--- config.mk ---
export PLATFORM = ihp-sg13g2
export DESIGN_NAME = div_unit_iter
export DESIGN_NICKNAME = d
export VERILOG_FILES = /design/src/rtl/div_unit_iter.sv
export SDC_FILE = /design/constraint.sdc
export NUM_CORES = 1
export LEC_CHECK = 0
export BUFFER_PORTS_ARGS = -buffer_cell sg13g2_buf_4
export CORE_MARGIN = 24
export CORE_UTILIZATION = 62
export CTS_BUF_LIST = sg13g2_buf_4 sg13g2_buf_8 sg13g2_buf_16
export DETAILED_ROUTE_END_ITERATION = 16
export PLACE_DENSITY = 0.88
export SLEW_MARGIN = 20
export SYNTH_ARGS = -nofsm -noshare
export SYNTH_HDL_FRONTEND = slang
export SYNTH_SLANG_ARGS = --single-unit
--- constraint.sdc ---
create_clock -name clk -period 4.8 [get_ports clk]
set_input_delay 0.96 -clock clk [delete_from_list [all_inputs] [get_ports clk]]
set_output_delay 0.96 -clock clk [all_outputs]
set_load 0.005 [all_outputs]
--- src/rtl/div_unit_iter.sv ---
// Iterative RV32M divide/remainder unit: restoring shift-subtract, one quotient bit per cycle.
// Results are presented on a register-file write port (wd/wa/we) with a start/busy/done handshake.
module div_unit_iter #(
  parameter int XLEN  = 32,
  parameter int CNT_W = 6
) (
  input  logic            clk,
  input  logic            rst,
  input  logic            start,
  input  logic [1:0]      op,
  input  logic [XLEN-1:0] rs1_val,
  input  logic [XLEN-1:0] rs2_val,
  input  logic [4:0]      rd_idx,
  input  logic            flush,
  output logic            busy,
  output logic            done,
  output logic [XLEN-1:0] wd,
  output logic [4:0]      wa,
  output logic            we
);

  typedef enum logic [1:0] {S_IDLE, S_CALC, S_FIX, S_DONE} state_t;

  localparam logic [XLEN-1:0] ALL_ONES = {XLEN{1'b1}};
  localparam logic [XLEN-1:0] INT_MIN  = {1'b1, {(XLEN-1){1'b0}}};

  state_t            r_state;
  state_t            w_state_nxt;
  logic              r_sel_rem;
  logic              r_neg_q;
  logic              r_neg_r;
  logic [4:0]        r_rd;
  logic [XLEN-1:0]   r_quo;
  logic [XLEN-1:0]   r_rem;
  logic [XLEN-1:0]   r_dvs;
  logic [CNT_W-1:0]  r_cnt;

  logic              w_accept;
  logic              w_signed;
  logic              w_a_neg;
  logic              w_b_neg;
  logic [XLEN-1:0]   w_a_abs;
  logic [XLEN-1:0]   w_b_abs;
  logic              w_div0;
  logic              w_ovf;
  logic              w_special;
  logic [XLEN-1:0]   w_spec_val;
  logic [XLEN:0]     w_shift;
  logic [XLEN:0]     w_trial;
  logic              w_qbit;
  logic [XLEN-1:0]   w_quo_fix;
  logic [XLEN-1:0]   w_rem_fix;
  logic [XLEN-1:0]   w_res;
  logic [4:0]        w_res_wa;

  assign w_accept = (r_state == S_IDLE) && start && !flush;
  assign w_signed = !op[0];
  assign w_a_neg  = w_signed && rs1_val[XLEN-1];
  assign w_b_neg  = w_signed && rs2_val[XLEN-1];
  assign w_a_abs  = w_a_neg ? (~rs1_val + {{(XLEN-1){1'b0}}, 1'b1}) : rs1_val;
  assign w_b_abs  = w_b_neg ? (~rs2_val + {{(XLEN-1){1'b0}}, 1'b1}) : rs2_val;
  assign w_div0   = (rs2_val == {XLEN{1'b0}});
  assign w_ovf    = w_signed && (rs1_val == INT_MIN) && (rs2_val == ALL_ONES);
  assign w_special = w_div0 || w_ovf;

  // Divide-by-zero returns the raw dividend as remainder; signed overflow wraps to INT_MIN.
  always_comb begin
    w_spec_val = {XLEN{1'b0}};
    if (w_div0) begin
      w_spec_val = op[1] ? rs1_val : ALL_ONES;
    end else begin
      w_spec_val = op[1] ? {XLEN{1'b0}} : INT_MIN;
    end
  end

  // The dividend shifts out of r_quo MSB-first while quotient bits shift in at the bottom.
  assign w_shift = {r_rem, r_quo[XLEN-1]};
  assign w_trial = w_shift - {1'b0, r_dvs};
  assign w_qbit  = !w_trial[XLEN];

  assign w_quo_fix = r_neg_q ? (~r_quo + {{(XLEN-1){1'b0}}, 1'b1}) : r_quo;
  assign w_rem_fix = r_neg_r ? (~r_rem + {{(XLEN-1){1'b0}}, 1'b1}) : r_rem;
  assign w_res     = (r_state == S_IDLE) ? w_spec_val : (r_sel_rem ? w_rem_fix : w_quo_fix);
  assign w_res_wa  = (r_state == S_IDLE) ? rd_idx : r_rd;

  always_comb begin
    w_state_nxt = r_state;
    case (r_state)
      S_IDLE: begin
        if (w_accept) begin
          w_state_nxt = w_special ? S_DONE : S_CALC;
        end else begin
          w_state_nxt = S_IDLE;
        end
      end
      S_CALC: begin
        if (r_cnt == {CNT_W{1'b0}}) begin
          w_state_nxt = S_FIX;
        end else begin
          w_state_nxt = S_CALC;
        end
      end
      S_FIX:   w_state_nxt = S_DONE;
      S_DONE:  w_state_nxt = S_IDLE;
      default: w_state_nxt = S_IDLE;
    endcase
    if (flush) begin
      w_state_nxt = S_IDLE;
    end
  end

  always_ff @(posedge clk or posedge rst) begin
    if (rst) begin
      r_state <= S_IDLE;
    end else begin
      r_state <= w_state_nxt;
    end
  end

  always_ff @(posedge clk or posedge rst) begin
    if (rst) begin
      r_sel_rem <= 1'b0;
      r_neg_q   <= 1'b0;
      r_neg_r   <= 1'b0;
      r_rd      <= 5'd0;
      r_quo     <= {XLEN{1'b0}};
      r_rem     <= {XLEN{1'b0}};
      r_dvs     <= {XLEN{1'b0}};
      r_cnt     <= {CNT_W{1'b0}};
    end else if (w_accept) begin
      r_sel_rem <= op[1];
      r_neg_q   <= w_a_neg ^ w_b_neg;
      r_neg_r   <= w_a_neg;
      r_rd      <= rd_idx;
      r_quo     <= w_a_abs;
      r_rem     <= {XLEN{1'b0}};
      r_dvs     <= w_b_abs;
      r_cnt     <= CNT_W'(XLEN - 1);
    end else if (r_state == S_CALC) begin
      r_rem <= w_qbit ? w_trial[XLEN-1:0] : w_shift[XLEN-1:0];
      r_quo <= {r_quo[XLEN-2:0], w_qbit};
      if (r_cnt != {CNT_W{1'b0}}) begin
        r_cnt <= r_cnt - {{(CNT_W-1){1'b0}}, 1'b1};
      end
    end
  end

  // Write-port outputs: wd/wa only move when a result is delivered.
  always_ff @(posedge clk or posedge rst) begin
    if (rst) begin
      busy <= 1'b0;
      done <= 1'b0;
      we   <= 1'b0;
      wd   <= {XLEN{1'b0}};
      wa   <= 5'd0;
    end else begin
      busy <= (w_state_nxt != S_IDLE);
      done <= (w_state_nxt == S_DONE);
      we   <= (w_state_nxt == S_DONE) && (w_res_wa != 5'd0);
      if (w_state_nxt == S_DONE) begin
        wd <= w_res;
        wa <= w_res_wa;
      end
    end
  end

endmodule
## After elaboration in Yosys (flattened, before gate mapping)

Cells that the tools add are included.

| operators by class | value |
|---|---|
| $add $sub $neg | 6 |
| equality and inequality tests | 6 |
| mux-type cells | 23 |
| bitwise gates (word level) | 5 |
| reduce and logical (&&, ||, !) cells | 20 |

Operator list:

| operator | count |
|---|---|
| 2-to-1 mux 32 bit | 14 |
| adder 32 x 1 -> 32 bit, second input constant | 4 |
| inverter 32 bit | 4 |
| equality test 32 bit, second input constant | 2 |
| subtractor 33 x 32 -> 33 bit | 1 |
| logical NOT 32 bit | 1 |
| 2-to-1 mux 6 bit | 3 |
| 2-to-1 mux 2 bit | 4 |
| one-hot mux 2 bit (4 select lines) | 1 |
| logical AND 1 bit | 7 |
| equality test 2 bit, second input constant | 3 |
| logical NOT 6 bit | 1 |
| nonzero test 2 bit | 3 |
| nonzero test 6 bit | 1 |
| subtractor 6 x 1 -> 6 bit, second input constant | 1 |
| 2-to-1 mux 5 bit | 1 |
| nonzero test 5 bit | 1 |
| logical NOT 1 bit | 3 |
| equality test 2 x 1 -> 1 bit, second input constant | 1 |
| logical NOT 2 bit | 1 |
| AND reduction 2 bit | 1 |
| logical OR 1 bit | 1 |
| XOR 1 bit | 1 |

| word-level totals | value |
|---|---|
| register bits after elaboration | 152 |
| input bits | 75 |
| output and inout bits | 40 |

## Depth between registers and ports, before layout

Gate-level depths: netlist of the first run.

| depth | value |
|---|---|
| depth in word-level cells | 10 |
| depth in mapped cells | 19 |
| gate-level depth less buffers | 12 |

## Least setup slack after synthesis of the first run

No wires, ideal clock.

| timing path | value |
|---|---|
| path type | in2reg |
| from | in rs1_val[0] |
| to | reg wd[23] |
| data arrival time | 2864 ps |
| data required time | 4682 ps |
| slack | 1819 ps |
| stages on the path | 18 |
| buffers on the path | 7 |
| cells stage by stage | buf_2 nor4_2 and4_1 buf_2 and4_1 buf_2 and4_1 buf_2 nand4_1 buf_1 nor4_2 and2_1 a21oi_1 nor2_1 o21ai_1 buf_4 buf_8 mux2_1 |

| on the way | value |
|---|---|
| word-level cells in the longest chain between the ends | 9 |

Ends and longest elaborated chain:

| item | RTL line | text |
|---|---|---|
| start: declaration | 11 | `input logic [XLEN-1:0] rs1_val,` |
| equality test 32 bit | 63 | `assign w_ovf = w_signed && (rs1_val == INT_MIN) && (rs2_val == ALL_ONES);` |
| logical AND 1 bit (2 in series) | 63 |  |
| logical OR 1 bit | 64 | `assign w_special = w_div0 \|\| w_ovf;` |
| 2-to-1 mux 2 bit | 91 | `w_state_nxt = w_special ? S_DONE : S_CALC;` |
| 2-to-1 mux 2 bit | 90 | `if (w_accept) begin` |
| one-hot mux 2 bit (4 select lines) | 88 | `case (r_state)` |
| 2-to-1 mux 2 bit | 107 | `if (flush) begin` |
| equality test 2 bit | 160 | `if (w_state_nxt == S_DONE) begin` |
| end signal: assignment | 154 | `wd <= {XLEN{1'b0}};` |
| end signal: assignment | 161 | `wd <= w_res;` |
| end: declaration | 17 | `output logic [XLEN-1:0] wd,` |

Every way passes these cells.
A chain may end at the register's enable or synchronous reset.

## Final worst setup path of the first run

| timing path | value |
|---|---|
| from | reg r_dvs[0] |
| to | reg r_rem[10] |

| on the way | value |
|---|---|
| word-level cells in the longest chain between the ends | 4 |

Ends and longest elaborated chain:

| item | RTL line | text |
|---|---|---|
| start: declaration | 35 | `logic [XLEN-1:0] r_dvs;` |
| start signal: assignment | 128 | `r_dvs <= {XLEN{1'b0}};` |
| start signal: assignment | 137 | `r_dvs <= w_b_abs;` |
| subtractor 33 x 32 -> 33 bit | 78 | `assign w_trial = w_shift - {1'b0, r_dvs};` |
| 2-to-1 mux 32 bit | 140 | `r_rem <= w_qbit ? w_trial[XLEN-1:0] : w_shift[XLEN-1:0];` |
| 2-to-1 mux 32 bit | 139 | `end else if (r_state == S_CALC) begin` |
| 2-to-1 mux 32 bit | 130 | `end else if (w_accept) begin` |
| end signal: assignment | 127 | `r_rem <= {XLEN{1'b0}};` |
| end signal: assignment | 136 | `r_rem <= {XLEN{1'b0}};` |
| end signal: assignment | 140 |  |
| end: declaration | 34 | `logic [XLEN-1:0] r_rem;` |

Every way passes these cells. The select of a mux whose other input is x is not followed.

==> results of run 1 <==
synthesized netlist by cell type (61+ instances only):
master / instances / area share, %
o21ai_1: 195 / 7.3
buf_1: 189 / 5.7
nand2_1: 176 / 5.3
dfrbpq_1: 152 / 31
a21oi_1: 110 / 4.1
nor2_1: 105 / 3.1
xnor2_1: 105 / 6.3
nand4_1: 97 / 4.4
a22oi_1: 80 / 3.6
nor4_1: 66 / 3.0
nand2b_1: 62 / 2.3
nor3_1: 61 / 2.3
flip-flops by register name, summed over array words and instances, names as in the netlist:
signal and cells:
busy 1, done 1, r_cnt 6, r_dvs 32, r_neg_q 1, r_neg_r 1, r_quo 32, r_rd 5
r_rem 32, r_sel_rem 1, r_state 2, wa 5, wd 32, we 1
worst min-delay path by stage:
stage                     startpoint         to  slack [ns]
final                      r_dvs[15]  r_dvs[15]        0.28
after global routing       r_dvs[15]  r_dvs[15]        0.29
after CTS                  r_dvs[15]  r_dvs[15]        0.28
after detailed placement   r_dvs[15]  r_dvs[15]        0.28
after global placement     r_dvs[25]  r_dvs[25]        0.27
after floorplan            r_dvs[25]  r_dvs[25]        0.26
cells by family after synthesis:
logic type             Yosys count
XOR/XNOR                       152
AND/OR/NAND/NOR                780
multiplexers                    18
buffers and inverters          333
AO/OA/AOI/OAI                  413
flip-flops                     152
area by class of cell:
type | instances | area share, %
clock inverter | 8 | 0.165
inverter | 65 | 1.39
clock buffer | 49 | 5.71
multi-input combinational | 1363 | 52.3
timing repair buffer | 325 | 12.1
sequential | 152 | 28.3
through the flow:
stage                     setup slack [ns]  utilization (%)  instances
after floorplan                       1.04                -       1848
after global placement                1.14             65.1       1905
after detailed placement              1.02             65.1       1905
after CTS                             1.28             69.2       1962
after global routing                 0.937             69.2       1962
final                                 1.20             69.2       1962
report_power, final:
| part | switching, W | internal (W) |
|---|---|---|
| Clock | 0.000458 | 0.000993 |
| Sequential | 0.000229 | 0.00208 |
| Combinational | 0.00146 | 0.000862 |
| Total | 0.00214 | 0.00393 |
metal layers:
metal   vias to the layer above  wire length (um)  share of wire [%]
Metal1                     6686                 -                  -
Metal3                      816             24800                 44
Metal4                       28              5210                9.3
Metal5                        -               230               0.41
Metal2                     6459             25500                 46
cell usage in the layout (no fill, tap or decap), drive strengths merged, types with 62 or more instances in the layout:
cell / n
buf: 374
o21ai: 195
nand2: 176
dfrbpq: 152
a21oi: 110
nor2: 106
xnor2: 105
nand4: 97
a22oi: 80
nor4: 75
inv: 73
nand2b: 65
nor3: 62
critical path, stage by stage, from the launching register on:
cell and delay (ns):
dfrbpq_1 0.24, nand2b_1 0.22, nor3_2 0.16, o21ai_1 0.15, a221oi_1 0.51, or3_1 0.23, a221oi_1 0.21, a221oi_1 0.34
nor4_1 0.16, nor3_1 0.42, buf_1 0.24, buf_1 0.17, buf_1 0.18, nand4_1 0.16, nand4_1 0.10
==> results.cfg, run 1 <==
[run_status]
outcome = finished with violations
violations = fanout limit

[timing]
drv_fanout = 1
whs_ns = 0.281
layout_min_cycle_time_ns = 3.60
clock_skew_ns = 0.00856
fin_setup_tns_ns = 0
fmax_mhz = 277
final_hold_viol_count = 0
rsz0062_at_grt = no
slew_viol_final = 0
final-setup-viol-count = 0
maxSlewHeadroom_pct = 77.3
tightest_slew_ns = 0.570
period_share_pct = 75.1

[synthesis]
synthXorXnorAreaFrac_pct = 9.11
synthesis.area_um2 = 24200
yosysWarnings = 1
synth_comb_area_leader = simple AND/OR/NAND/NOR gates
syn_nets = 1923
synth_mux_area_share_pct = 1.36
synth_compound_area_share_pct = 16.6
syn_avg_cell_area_um2 = 13.1
yosysSeqAreaShare_pct = 30.7
synthesis.instances = 1848
synthSimpleGateAreaFrac_pct = 29.8
ys_ff_latch = 152
synth.distinct_cells = 37
synth-main-ff-cell = dfrbpq_1

[floorplanning]
die-area_um2 = 60400
die_h_um = 246
placeableCoreArea_um2 = 38000
dieWidth_um = 246
row_count = 51
start_util_pct = 63.7
ios = 115
tap_cells = 0

[final_layout]
diodes = 0
syn_to_final_growth_pct = 8.64
fillerInstances = 1816
multiInputGateArea_um2 = 13800
drive_above_1_share_pct = 9.79
fin_area_um2 = 26300
nNetsFinal = 2031
seqCellArea_um2 = 7450

[critical_path]
ff2ff_setup_slack_ns = 1.20
start_kind = flop
worst-endpoint-arrival_ns = 3.84
r2r-start = r_dvs[0]
worstPathRequired_ns = 5.04
crit_start = r_dvs[0]
ff2ff_path_depth = 14
reg2reg_to = r_rem[10]
path_class = flop to flop
endpoint_kind = flop
crit_end = r_rem[10]
crit_fanout = 7

[job]
cap_violations = 0

[route]
antenna_left = 0
vias_per_cell = 7.13
dr_total_vias = 14000
drc_errors = 0
drt_iter0_drc = 1322
first_pass_iters = 5
wire_per_inst_um = 28.4
drt_wl_total_mm = 55.8

[cts]
postCtsSetupBuffers = 0
clock_latency_ns = 0.37
clock_sinks = 152
cts_made_buffers = 49
hold_buffers = 0
cts_buffer_depth = 3
path_clk_slew_ns = 0.02
htree_levels = 5
ctsResizeCount = 0
cts_tree = built
cts_root_buf = buf_8

[pwr]
peakVddDrop_uv = 3770
p_total_w = 0.00608
static-leakage-power_nw = 909
power.density_nw_per_um2 = 231

[min_path]
hold_depth = 2
hold_path.class = flop to flop

[global_route]
use_metal4_pct = 1.06
antenna_found_initial = 0
use_metal3_pct = 18.4
grt_overflow = 0
top_usage_layer = Metal2
grt_usage_pct = 11.9
grt_pass1_vias = 12900
grt_use_metal2_pct = 29.3
grt_pass1_wl_mm = 86.8
grt_max_degree = 17

[place]
gp_congestion = 0.566
dpl_cell_area_um2 = 24800
io_buffer_count = 114
dp_hpwl_mm = 43.8
Note: power is estimated with default switching activity, not from simulation.
==> run 2: changes to the inputs <==
CORE_UTILIZATION = 56   (was 62)
PLACE_DENSITY = 0.84   (was 0.88)
clock period = 3.2 ns   (was 4.8 ns; I/O delays follow)
==> results.cfg, run 2 (synthesis results as in run 1) <==
[run_status]
outcome = finished with violations
violations = fanout limit

[final_layout]
layout_commonest_cell = buf_1
syn_to_final_growth_pct = 9.41
fillerInstances = 2221
nNetsFinal = 2049
final_cell_mix = buf_1 (218), o21ai_1 (195), nand2_1 (176)
diodes = 0
drive_above_1_share_pct = 10.3
fin_area_um2 = 26500
multiInputGateArea_um2 = 13800
seqCellArea_um2 = 7450

[place]
dp_hpwl_mm = 46.0
gp_congestion = 0.557
dpl_cell_area_um2 = 25000
io_buffer_count = 114
dpl_worst_slack_ns = 0.0756

[critical_path]
ff2ff_path_depth = 15
critPathMaxStageDelay_ns = 0.34
ff2ff_setup_slack_ns = 0.30
worstPathRequired_ns = 3.42
cp_slowest_cell = a221oi_1
reg2reg_to = r_rem[21]
path_class = flop to flop
r2r-start = r_dvs[0]
worst-endpoint-arrival_ns = 3.13
endpoint_kind = flop
cpLargestDelayFamily = simple AND/OR/NAND/NOR gates
cpMostUsedCell = a221oi_1
crit_chain = nand2b_1 > nor3_2 > o21ai_1 > a221oi_1 > or3_1 > a221oi_1 > a221oi_1 > nor4_1 > nor3_1 > buf_8 > buf_2 > buf_1 > nor4_1 > a21oi_1 > nand4_1
start_kind = flop
crit_fanout = 8
crit_buf_inv = 3

[timing]
final-setup-viol-count = 0
tightest_slew_ns = 0.557
drv_fanout = 1
period_share_pct = 90.7
final_hold_viol_count = 0
layout_min_cycle_time_ns = 2.90
slew_viol_final = 0
maxSlewHeadroom_pct = 77.8
fmax_mhz = 344
rsz0062_at_grt = no
layout_setup_ws_ns = 0.296
clock_skew_ns = 0.00796
fin_setup_tns_ns = 0

[route]
metal4WireLength_mm = 5.04
drc_errors = 0
drt_wl_total_mm = 57.2
vias_per_cell = 7.15
wire_per_inst_um = 28.9
metal3_length_mm = 25.3
drt_iter0_drc = 1266
antenna_left = 0
metal2_length_mm = 26.6
first_pass_iters = 5
dr_total_vias = 14100

[pwr]
peakVddDrop_uv = 8850
static-leakage-power_nw = 1160
power.density_nw_per_um2 = 348

[cts]
cts_buffer_depth = 3
clock_latency_ns = 0.37
hold_buffers = 0
path_clk_slew_ns = 0.03
htree_levels = 5
cts_root_buf = buf_8
cts_tree = built
ctsResizeCount = 0
cts_made_buffers = 49
postCtsSetupBuffers = 0
clock_sinks = 152

[floorplanning]
die-area_um2 = 65500
dieWidth_um = 256
die_h_um = 256
tap_cells = 0
ios = 115
placeableCoreArea_um2 = 42400
row_count = 54
start_util_pct = 57.1

[global_route]
grt_max_degree = 17
grt_overflow = 0
grt_pass1_vias = 13000
antenna_found_initial = 0
grt_pass1_wl_mm = 88.5
grt_usage_pct = 11.3

[min_path]
hold_path.class = flop to flop
hp-start = r_dvs[25]
whs_endpoint = r_dvs[25]
hold_depth = 2

[job]
cap_violations = 0
[run 2: layout make-up]
cell class	instances	area share (%)
sequential	152	28.1
inverter	65	1.38
clock inverter	8	0.164
multi-input combinational	1363	52.0
timing repair buffer	343	12.7
clock buffer	49	5.67
[run 2: how the worst max path moves through the flow]
| stage | start | end | slack [ns] | cells past startpoint |
|---|---|---|---|---|
| 2_1_floorplan | rs1_val[0] | wd[23] | 0.54 | 18 |
| 3_3_place_gp | rs2_val[0] | wd[27] | 0.21 | 15 |
| 3_5_place_dp | rs2_val[0] | wa[1] | 0.08 | 14 |
| 4_1_cts | r_dvs[0] | r_rem[21] | 0.33 | 15 |
| 5_1_grt | r_dvs[0] | r_rem[21] | 0.09 | 15 |
| 6_report | r_dvs[0] | r_rem[21] | 0.30 | 15 |
[run 2: power by group]
part / internal, W / switching (W)
sequential: 0.00312 / 0.000343
clock: 0.00149 / 0.000679
combinational: 0.00137 / 0.00223
[run 2: through the flow]
stage | util, % | instances | hold WS (ns) | power (W)
6_report | 62.5 | 1980 | 0.279 | 0.00923
5_1_grt | 62.5 | 1980 | 0.304 | 0.00967
4_1_cts | 62.5 | 1980 | 0.285 | 0.00912
3_5_place_dp | 58.8 | 1923 | 0.278 | 0.00693
3_3_place_gp | 58.8 | 1923 | 0.273 | 0.00679
2_1_floorplan | - | 1848 | 0.263 | 0.00622
[run 2: worst min-delay path, cell delays in order (launching register included)]
cell and delay, ns:
dfrbpq_1 0.17, nand2_1 0.04, o21ai_1 0.04
[run 2: routing by layer]
layer	up-vias	share of wire, %	GRT usage [%]
Metal1	6727	-	-
Metal5	-	0.50	0.0423
Metal4	36	8.8	0.882
Metal2	6528	46	27.8
Metal3	858	44	17.7
